<file path="src/rtl/alu_decode_stage.sv">
// RV32I decode stage for alu_top: decodes OP, OP-IMM and LUI words into an ALU
// op code, register indices and immediate, held in a one-entry output register.
module alu_decode_stage #(
    parameter int XLEN = 32,
    parameter int OP_W = 4
) (
    input  logic            clk_i,
    input  logic            rst_i,
    input  logic            inst_valid_i,
    input  logic [XLEN-1:0] inst_i,
    output logic            inst_ready_o,
    output logic            dec_valid_o,
    input  logic            dec_ready_i,
    output logic [OP_W-1:0] alu_op_o,
    output logic [4:0]      rs1_o,
    output logic [4:0]      rs2_o,
    output logic [4:0]      rd_o,
    output logic [XLEN-1:0] imm_o,
    output logic            use_imm_o,
    output logic            illegal_o,
    output logic [31:0]     dec_count_o
);

    typedef enum logic [OP_W-1:0] {
        OP_ADD = OP_W'(0),
        OP_SUB = OP_W'(1),
        OP_XOR = OP_W'(2),
        OP_OR  = OP_W'(3),
        OP_AND = OP_W'(4),
        OP_SLL = OP_W'(5),
        OP_SRL = OP_W'(6),
        OP_SRA = OP_W'(7),
        OP_SLT = OP_W'(8)
    } alu_op_e;

    typedef enum logic [6:0] {
        OPC_OP  = 7'b0110011,
        OPC_IMM = 7'b0010011,
        OPC_LUI = 7'b0110111
    } opcode_e;

    localparam logic [6:0] F7_ZERO = 7'b0000000;
    localparam logic [6:0] F7_ALT  = 7'b0100000;

    logic [2:0] funct3;
    logic [6:0] funct7;

    alu_op_e         op_d;
    logic [4:0]      rs1_d, rs2_d, rd_d;
    logic [XLEN-1:0] imm_d;
    logic            use_imm_d, ill_d;

    alu_op_e         op_q;
    logic [4:0]      rs1_q, rs2_q, rd_q;
    logic [XLEN-1:0] imm_q;
    logic            use_imm_q, ill_q;
    logic            valid_q, valid_d;
    logic [31:0]     count_q, count_d;

    logic accept, take;

    assign funct3 = inst_i[14:12];
    assign funct7 = inst_i[31:25];

    always_comb begin
        op_d      = OP_ADD;
        rs1_d     = inst_i[19:15];
        rs2_d     = inst_i[24:20];
        rd_d      = inst_i[11:7];
        imm_d     = '0;
        use_imm_d = 1'b0;
        ill_d     = 1'b0;

        // opcode compare covers inst[1:0]; any non-11 encoding falls to default
        case (inst_i[6:0])
            OPC_OP: begin
                case (funct3)
                    3'b000: begin
                        if (funct7 == F7_ZERO)     op_d = OP_ADD;
                        else if (funct7 == F7_ALT) op_d = OP_SUB;
                        else                       ill_d = 1'b1;
                    end
                    3'b001: begin op_d = OP_SLL; ill_d = (funct7 != F7_ZERO); end
                    3'b010: begin op_d = OP_SLT; ill_d = (funct7 != F7_ZERO); end
                    3'b100: begin op_d = OP_XOR; ill_d = (funct7 != F7_ZERO); end
                    3'b110: begin op_d = OP_OR;  ill_d = (funct7 != F7_ZERO); end
                    3'b111: begin op_d = OP_AND; ill_d = (funct7 != F7_ZERO); end
                    3'b101: begin
                        if (funct7 == F7_ZERO)     op_d = OP_SRL;
                        else if (funct7 == F7_ALT) op_d = OP_SRA;
                        else                       ill_d = 1'b1;
                    end
                    default: ill_d = 1'b1;
                endcase
            end
            OPC_IMM: begin
                use_imm_d = 1'b1;
                rs2_d     = '0;
                imm_d     = {{(XLEN-12){inst_i[31]}}, inst_i[31:20]};
                case (funct3)
                    3'b000: op_d = OP_ADD;
                    3'b010: op_d = OP_SLT;
                    3'b100: op_d = OP_XOR;
                    3'b110: op_d = OP_OR;
                    3'b111: op_d = OP_AND;
                    3'b001: begin
                        op_d  = OP_SLL;
                        imm_d = {{(XLEN-5){1'b0}}, inst_i[24:20]};
                        ill_d = (funct7 != F7_ZERO);
                    end
                    3'b101: begin
                        imm_d = {{(XLEN-5){1'b0}}, inst_i[24:20]};
                        if (funct7 == F7_ZERO)     op_d = OP_SRL;
                        else if (funct7 == F7_ALT) op_d = OP_SRA;
                        else                       ill_d = 1'b1;
                    end
                    default: ill_d = 1'b1;
                endcase
            end
            OPC_LUI: begin
                rs1_d     = '0;
                rs2_d     = '0;
                use_imm_d = 1'b1;
                imm_d     = {inst_i[31:12], {(XLEN-20){1'b0}}};
            end
            default: ill_d = 1'b1;
        endcase

        if (ill_d) begin
            op_d      = OP_ADD;
            rs1_d     = '0;
            rs2_d     = '0;
            rd_d      = '0;
            imm_d     = '0;
            use_imm_d = 1'b0;
        end
    end

    assign inst_ready_o = !valid_q || dec_ready_i;
    assign accept       = inst_valid_i && inst_ready_o;
    assign take         = valid_q && dec_ready_i;

    always_comb begin
        valid_d = valid_q;
        if (accept)    valid_d = 1'b1;
        else if (take) valid_d = 1'b0;
        count_d = take ? count_q + 32'd1 : count_q;
    end

    always_ff @(posedge clk_i or posedge rst_i) begin
        if (rst_i) begin
            valid_q   <= 1'b0;
            count_q   <= '0;
            op_q      <= OP_ADD;
            rs1_q     <= '0;
            rs2_q     <= '0;
            rd_q      <= '0;
            imm_q     <= '0;
            use_imm_q <= 1'b0;
            ill_q     <= 1'b0;
        end else begin
            valid_q <= valid_d;
            count_q <= count_d;
            // fields only change on accept so a taken bundle keeps its last values
            if (accept) begin
                op_q      <= op_d;
                rs1_q     <= rs1_d;
                rs2_q     <= rs2_d;
                rd_q      <= rd_d;
                imm_q     <= imm_d;
                use_imm_q <= use_imm_d;
                ill_q     <= ill_d;
            end
        end
    end

    assign dec_valid_o = valid_q;
    assign alu_op_o    = op_q;
    assign rs1_o       = rs1_q;
    assign rs2_o       = rs2_q;
    assign rd_o        = rd_q;
    assign imm_o       = imm_q;
    assign use_imm_o   = use_imm_q;
    assign illegal_o   = ill_q;
    assign dec_count_o = count_q;

endmodule

</file>
<file path="config.mk">
export PLATFORM = asap7
export DESIGN_NAME = alu_decode_stage
export DESIGN_NICKNAME = d
export VERILOG_FILES = /design/src/rtl/alu_decode_stage.sv
export SDC_FILE = /design/constraint.sdc
export NUM_CORES = 1
export LEC_CHECK = 0
export BUFFER_PORTS_ARGS = -buffer_cell BUFx3_ASAP7_75t_R
export CAP_MARGIN = 0
export CORE_MARGIN = 2.5
export CORE_UTILIZATION = 40
export CORNER = WC
export CTS_CLUSTER_DIAMETER = 10
export DETAILED_ROUTE_END_ITERATION = 8
export PLACE_DENSITY = 0.74
export SLEW_MARGIN = 25
export SYNTH_ARGS = -nofsm -noshare
export SYNTH_HDL_FRONTEND = slang
export SYNTH_SLANG_ARGS = --single-unit
</file>
<file path="constraint.sdc">
# times in ps, capacitances in fF
create_clock -name clk_i -period 730 [get_ports clk_i]
set_input_delay 36.5 -clock clk_i [delete_from_list [all_inputs] [get_ports clk_i]]
set_output_delay 36.5 -clock clk_i [all_outputs]
set_load 10 [all_outputs]
</file>
======== Yosys cells after proc, flatten, opt, wreduce, memory -nomap -nowiden ========
Index checks and enable logic that the tools add are counted.
word-level totals
  register bits after elaboration ......... 86
  latch bits .............................. 0
  memories kept ........................... 0
  logic and storage cells ................. 58
  bits in writable memories ............... 0
  memory bits (read-only) ................. 0
  output and inout bits ................... 87
  bits of input ports ..................... 36
cells by class
  mux-type cells .......................... 25
  reduce and logical (&&, ||, !) cells .... 13
  divide/modulo/power cells ............... 0
  equality and inequality tests ........... 10
  bitwise operators ....................... 0
  shift-type cells ........................ 0
  magnitude comparators ................... 0
  multipliers ............................. 0
  add/subtract/negate cells ............... 1
operator list
  operator                                                          number
  32-bit 2-to-1 mux                                                 2
  32-bit case mux with 2 select lines                               1
  32-bit by 1-bit adder with 32-bit output (second input constant)  1
  4-bit case mux with 7 select lines                                1
  5-bit 2-to-1 mux                                                  5
  4-bit case mux with 6 select lines                                1
  7-bit by 6-bit == test with 1-bit output (second input constant)  3
  3-bit == test (second input constant)                             4
  5-bit OR reduction                                                2
  1-bit 2-to-1 mux                                                  8
  4-bit case mux with 2 select lines                                1
  7-bit by 5-bit == test with 1-bit output (second input constant)  1
  7-bit logical NOT                                                 1
  7-bit nonzero test                                                1
  3-bit 2-to-1 mux                                                  2
  1-bit case mux with 3 select lines                                2
  2-bit OR reduction                                                3
  4-bit 2-to-1 mux                                                  1
  3-bit by 1-bit == test with 1-bit output (second input constant)  1
  3-bit by 2-bit == test with 1-bit output (second input constant)  1
  3-bit logical NOT                                                 1
  1-bit logical AND                                                 2
  1-bit case mux with 2 select lines                                1
  2-bit nonzero test                                                1
  2 further kinds                                                   2

======== Longest topological paths before layout ========
  depth after elaboration ................. 6
  mapped depth ............................ 8
  depth with buffers taken out ............ 5

======== Least setup slack after synthesis ========
OpenSTA, ideal clock, no wires.
  kind .................................... flip-flop to flip-flop
  start point ............................. register count_q[5] (netlist: dec_count_o[5])
  end point ............................... register count_q[27] (netlist: dec_count_o[27])
  data required time ...................... 688.0 ps
  arrival time ............................ 450.9 ps
  cell stages (with the launch flop) ...... 6
  path buffers ............................ 0
  period minus slack after synthesis ...... 492.9 ps
  library setup time ...................... 42.0 ps
  slack ................................... 237.1 ps
  cell sequence ........................... DFFASRHQNx1 -> OR4x1 -> OR4x2 -> OR5x2 -> OR5x1 -> XNOR2x1
between the ends
  word-level cells in the longest chain between the ends .. 1
ends and longest elaborated chain
  what                                      RTL line  source
  from (decl)                               58        logic [31:0] count_q, count_d;
  from (signal assigned)                    163       count_q <= count_d;
  32-bit by 1-bit adder with 32-bit output  147       count_d = take ? count_q + 32'd1 : count_q;
No other way between the ends.
A chain may end at the register's enable or synchronous reset.

======== Worst setup path in the final report ========
  start point ............................. register count_q[15] (netlist: dec_count_o[15])
  end point ............................... register count_q[28] (netlist: dec_count_o[28])
The elaborated chain is that of the path after synthesis.

==> metrics.txt <==
outcome finished, final reports clean; Yosys cell types 31; TritonCTS clock tree done; fillers 768; worst-path cell chain OR4x1 > OR3x1 > OR5x1 > OR5x1 > XNOR2x2; routed wire length 1660 um; router iterations before antenna repair 4; DP HPWL 1300 um; total gr overflow 0; Ant. Diodes 0; most frequent CP cell OR5x1; # IOs 123; Critical Path Max Stage Delay 119 ps; commonest non-fill, non-tap cells in the layout BUFx3, INVx1, DFFASRHQNx1, TIEHIx1, BUFx2; # setup viols final 0; share of the synthesized area in the top cell type 49.4%; unrepaired setup endpoints after global routing no; DRC violations left 0; routed wl M3 758 um; Hold WS 2.45 ps; Worst Max-Slew Pin Slew 217 ps; vias in the first global route 4654; class of the worst hold path in -> reg; Max-Cap Viols 0; row count 46; Total Nets Final 706; hold depth 4; Syn Area/Cell 0.143 um^2; Worst Setup End Kind flop; WL per Instance 2.17 um; final instance area 84.9 um^2; ANT nets after route 0; PostCTS Resize Cnt 0; M2 Routed Length 573 um; clock latency on the worst-skew pair 93 ps; crit-path max FO 5; GPL Wtd Cong 0.554; post-synthesis async set-or-reset flop share 100%; fmax 1.97 GHz; htree depth 3; ys flop type DFFASRHQNx1; worst path arrival time 574 ps; floorplan die height 17.8 um; setup TNS 0 ps; Root Buffer Master BUFx4; sequential area share after synthesis 49.4%; Area Overhead vs Synth 28.7%; slowest CP cell DFFASRHQNx1; worst IR drop on VDD 1.39 mV; die area 318 um^2; Starting Density 41.5%; flop and latch count out of synthesis 86; overall power 0.256 mW; port bufs 122; skew final 5.67 ps; Max Slew Vio Count 0; total track usage 6.21%; Synth area leader DFFASRHQNx1; Clock Path Buffers 2; Final Hold Fails 0; HP Start dec_ready_i; Sink Count 86; Yosys warnings 1; M4 wire length 277 um; Clock transition at path regs 36 ps; Initial DRC Count 103; first-pass GRT wire length 2560 um; vias post-DR 5042; most common cell after layout, fill and taps aside BUFx3; headroom to the max-slew limit 32.3%; Pleak 916 nW; Placed Area 80.2 um^2; routed vias/inst 6.58; layout cell share with drive strength beyond 1 36.5%; launch point of the worst reg-to-reg path dec_count_o[15]; largest net degree at the start of global routing 59; largest cells by area after synthesis DFFASRHQNx1, INVx1, XNOR2x2, AO22x1, BUFx2; CTS buffer count 9; chip width 17.8 um; PD cells 3010 nW/um^2; Core Region 159 um^2; data required time of the worst path 796 ps; Critical Path Start dec_count_o[15]; Tcrit/Tclk final 69.6%; CP startpoint kind flop; cell count after synthesis 460; mapped cell area 66.0 um^2; Hold Buf Count CTS 24; Levels on crit path 5; critical path class reg -> reg; Crit path max-delay family simple AND/OR/NAND/NOR gates; cell depth of the worst flop-to-flop path 5; minimum clock period 508 ps; Post-CTS Setup Bufs 0; WP buf/inv 0
routing by layer:
metal	up-vias	share of wire, %	track usage, %
M1	1854	-	-
M2	2722	34	12.7
M3	406	46	11.7
M4	60	17	4.39
M5	0	3.1	1.66
M6	0	0	0
M7	-	0	0
power by group:
part           switching, mW  leakage [nW]  internal, mW
clock                 0.0350          32.1        0.0344
sequential            0.0106           180        0.0844
combinational         0.0575           704        0.0328
total                  0.103           916         0.152
per-stage QoR:
stage,instances,setup slack (ps),utilization [%]
3_3_place_gp,719,217,50.4
6_report,766,222,53.4
2_1_floorplan,545,237,-
4_1_cts,758,223,52.7
3_5_place_dp,719,207,50.4
5_1_grt,766,213,53.4
layout make-up:
class                   count  area [um^2]  area share (%)
multi-input cells         233         25.9            30.5
tie cells                  86         3.76            4.43
clock inverters             2        0.146           0.172
clock buffers              13         1.68            1.97
inverters                  96         4.24            5.00
repair buffers            158         13.9            16.4
flip-flops and latches     86         32.6            38.4
well taps                  92         2.68            3.16
cells in the mapped netlist (2+ instances only):
master	n
OR4x1	16
AO22x1	29
AOI21x1	3
AND4x1	7
INVx1	96
AO21x1	20
NAND2x1	6
OA211x2	3
OR4x2	3
OAI21x1	6
XNOR2x1	2
AND2x2	26
NOR2x1	11
AND5x1	2
XNOR2x2	25
OR3x1	21
BUFx2	44
AND3x1	6
OR5x1	8
AO32x1	21
OA21x2	7
DFFASRHQNx1	86
OR2x2	4
cell families after synthesis:
group	count (synthesis)	share of synthesized area (%)
other cells	1	0.0663
xor+xnor	28	6.85
simple gates	114	16.5
buf+inv	140	11.2
compound gates	91	15.9
flops	86	49.4
worst paths after layout:
path | slack (ps) | endpoint
max reg2reg | 222 | dec_count_o[28]
max in group asynchronous | 524 | dec_count_o[13]
min | 2 | dec_count_o[12]
min reg2reg | 83 | alu_op_o[1]
max | 222 | dec_count_o[28]
min in group asynchronous | 22 | dec_count_o[15]
registers in the layout, indices dropped and copies added (netlist names):
| signal | count |
|---|---|
| rs1_o | 5 |
| imm_o | 32 |
| dec_count_o | 32 |
| alu_op_o | 4 |
| illegal_o | 1 |
| rd_o | 5 |
| rs2_o | 5 |
| dec_valid_o | 1 |
| use_imm_o | 1 |
tightest hold or removal path, stage by stage:
cell and delay [ps]:
BUFx3 22, NAND2x1 22, NOR2x1 25, AOI21x1 16
(Power assumes the default switching activity.)
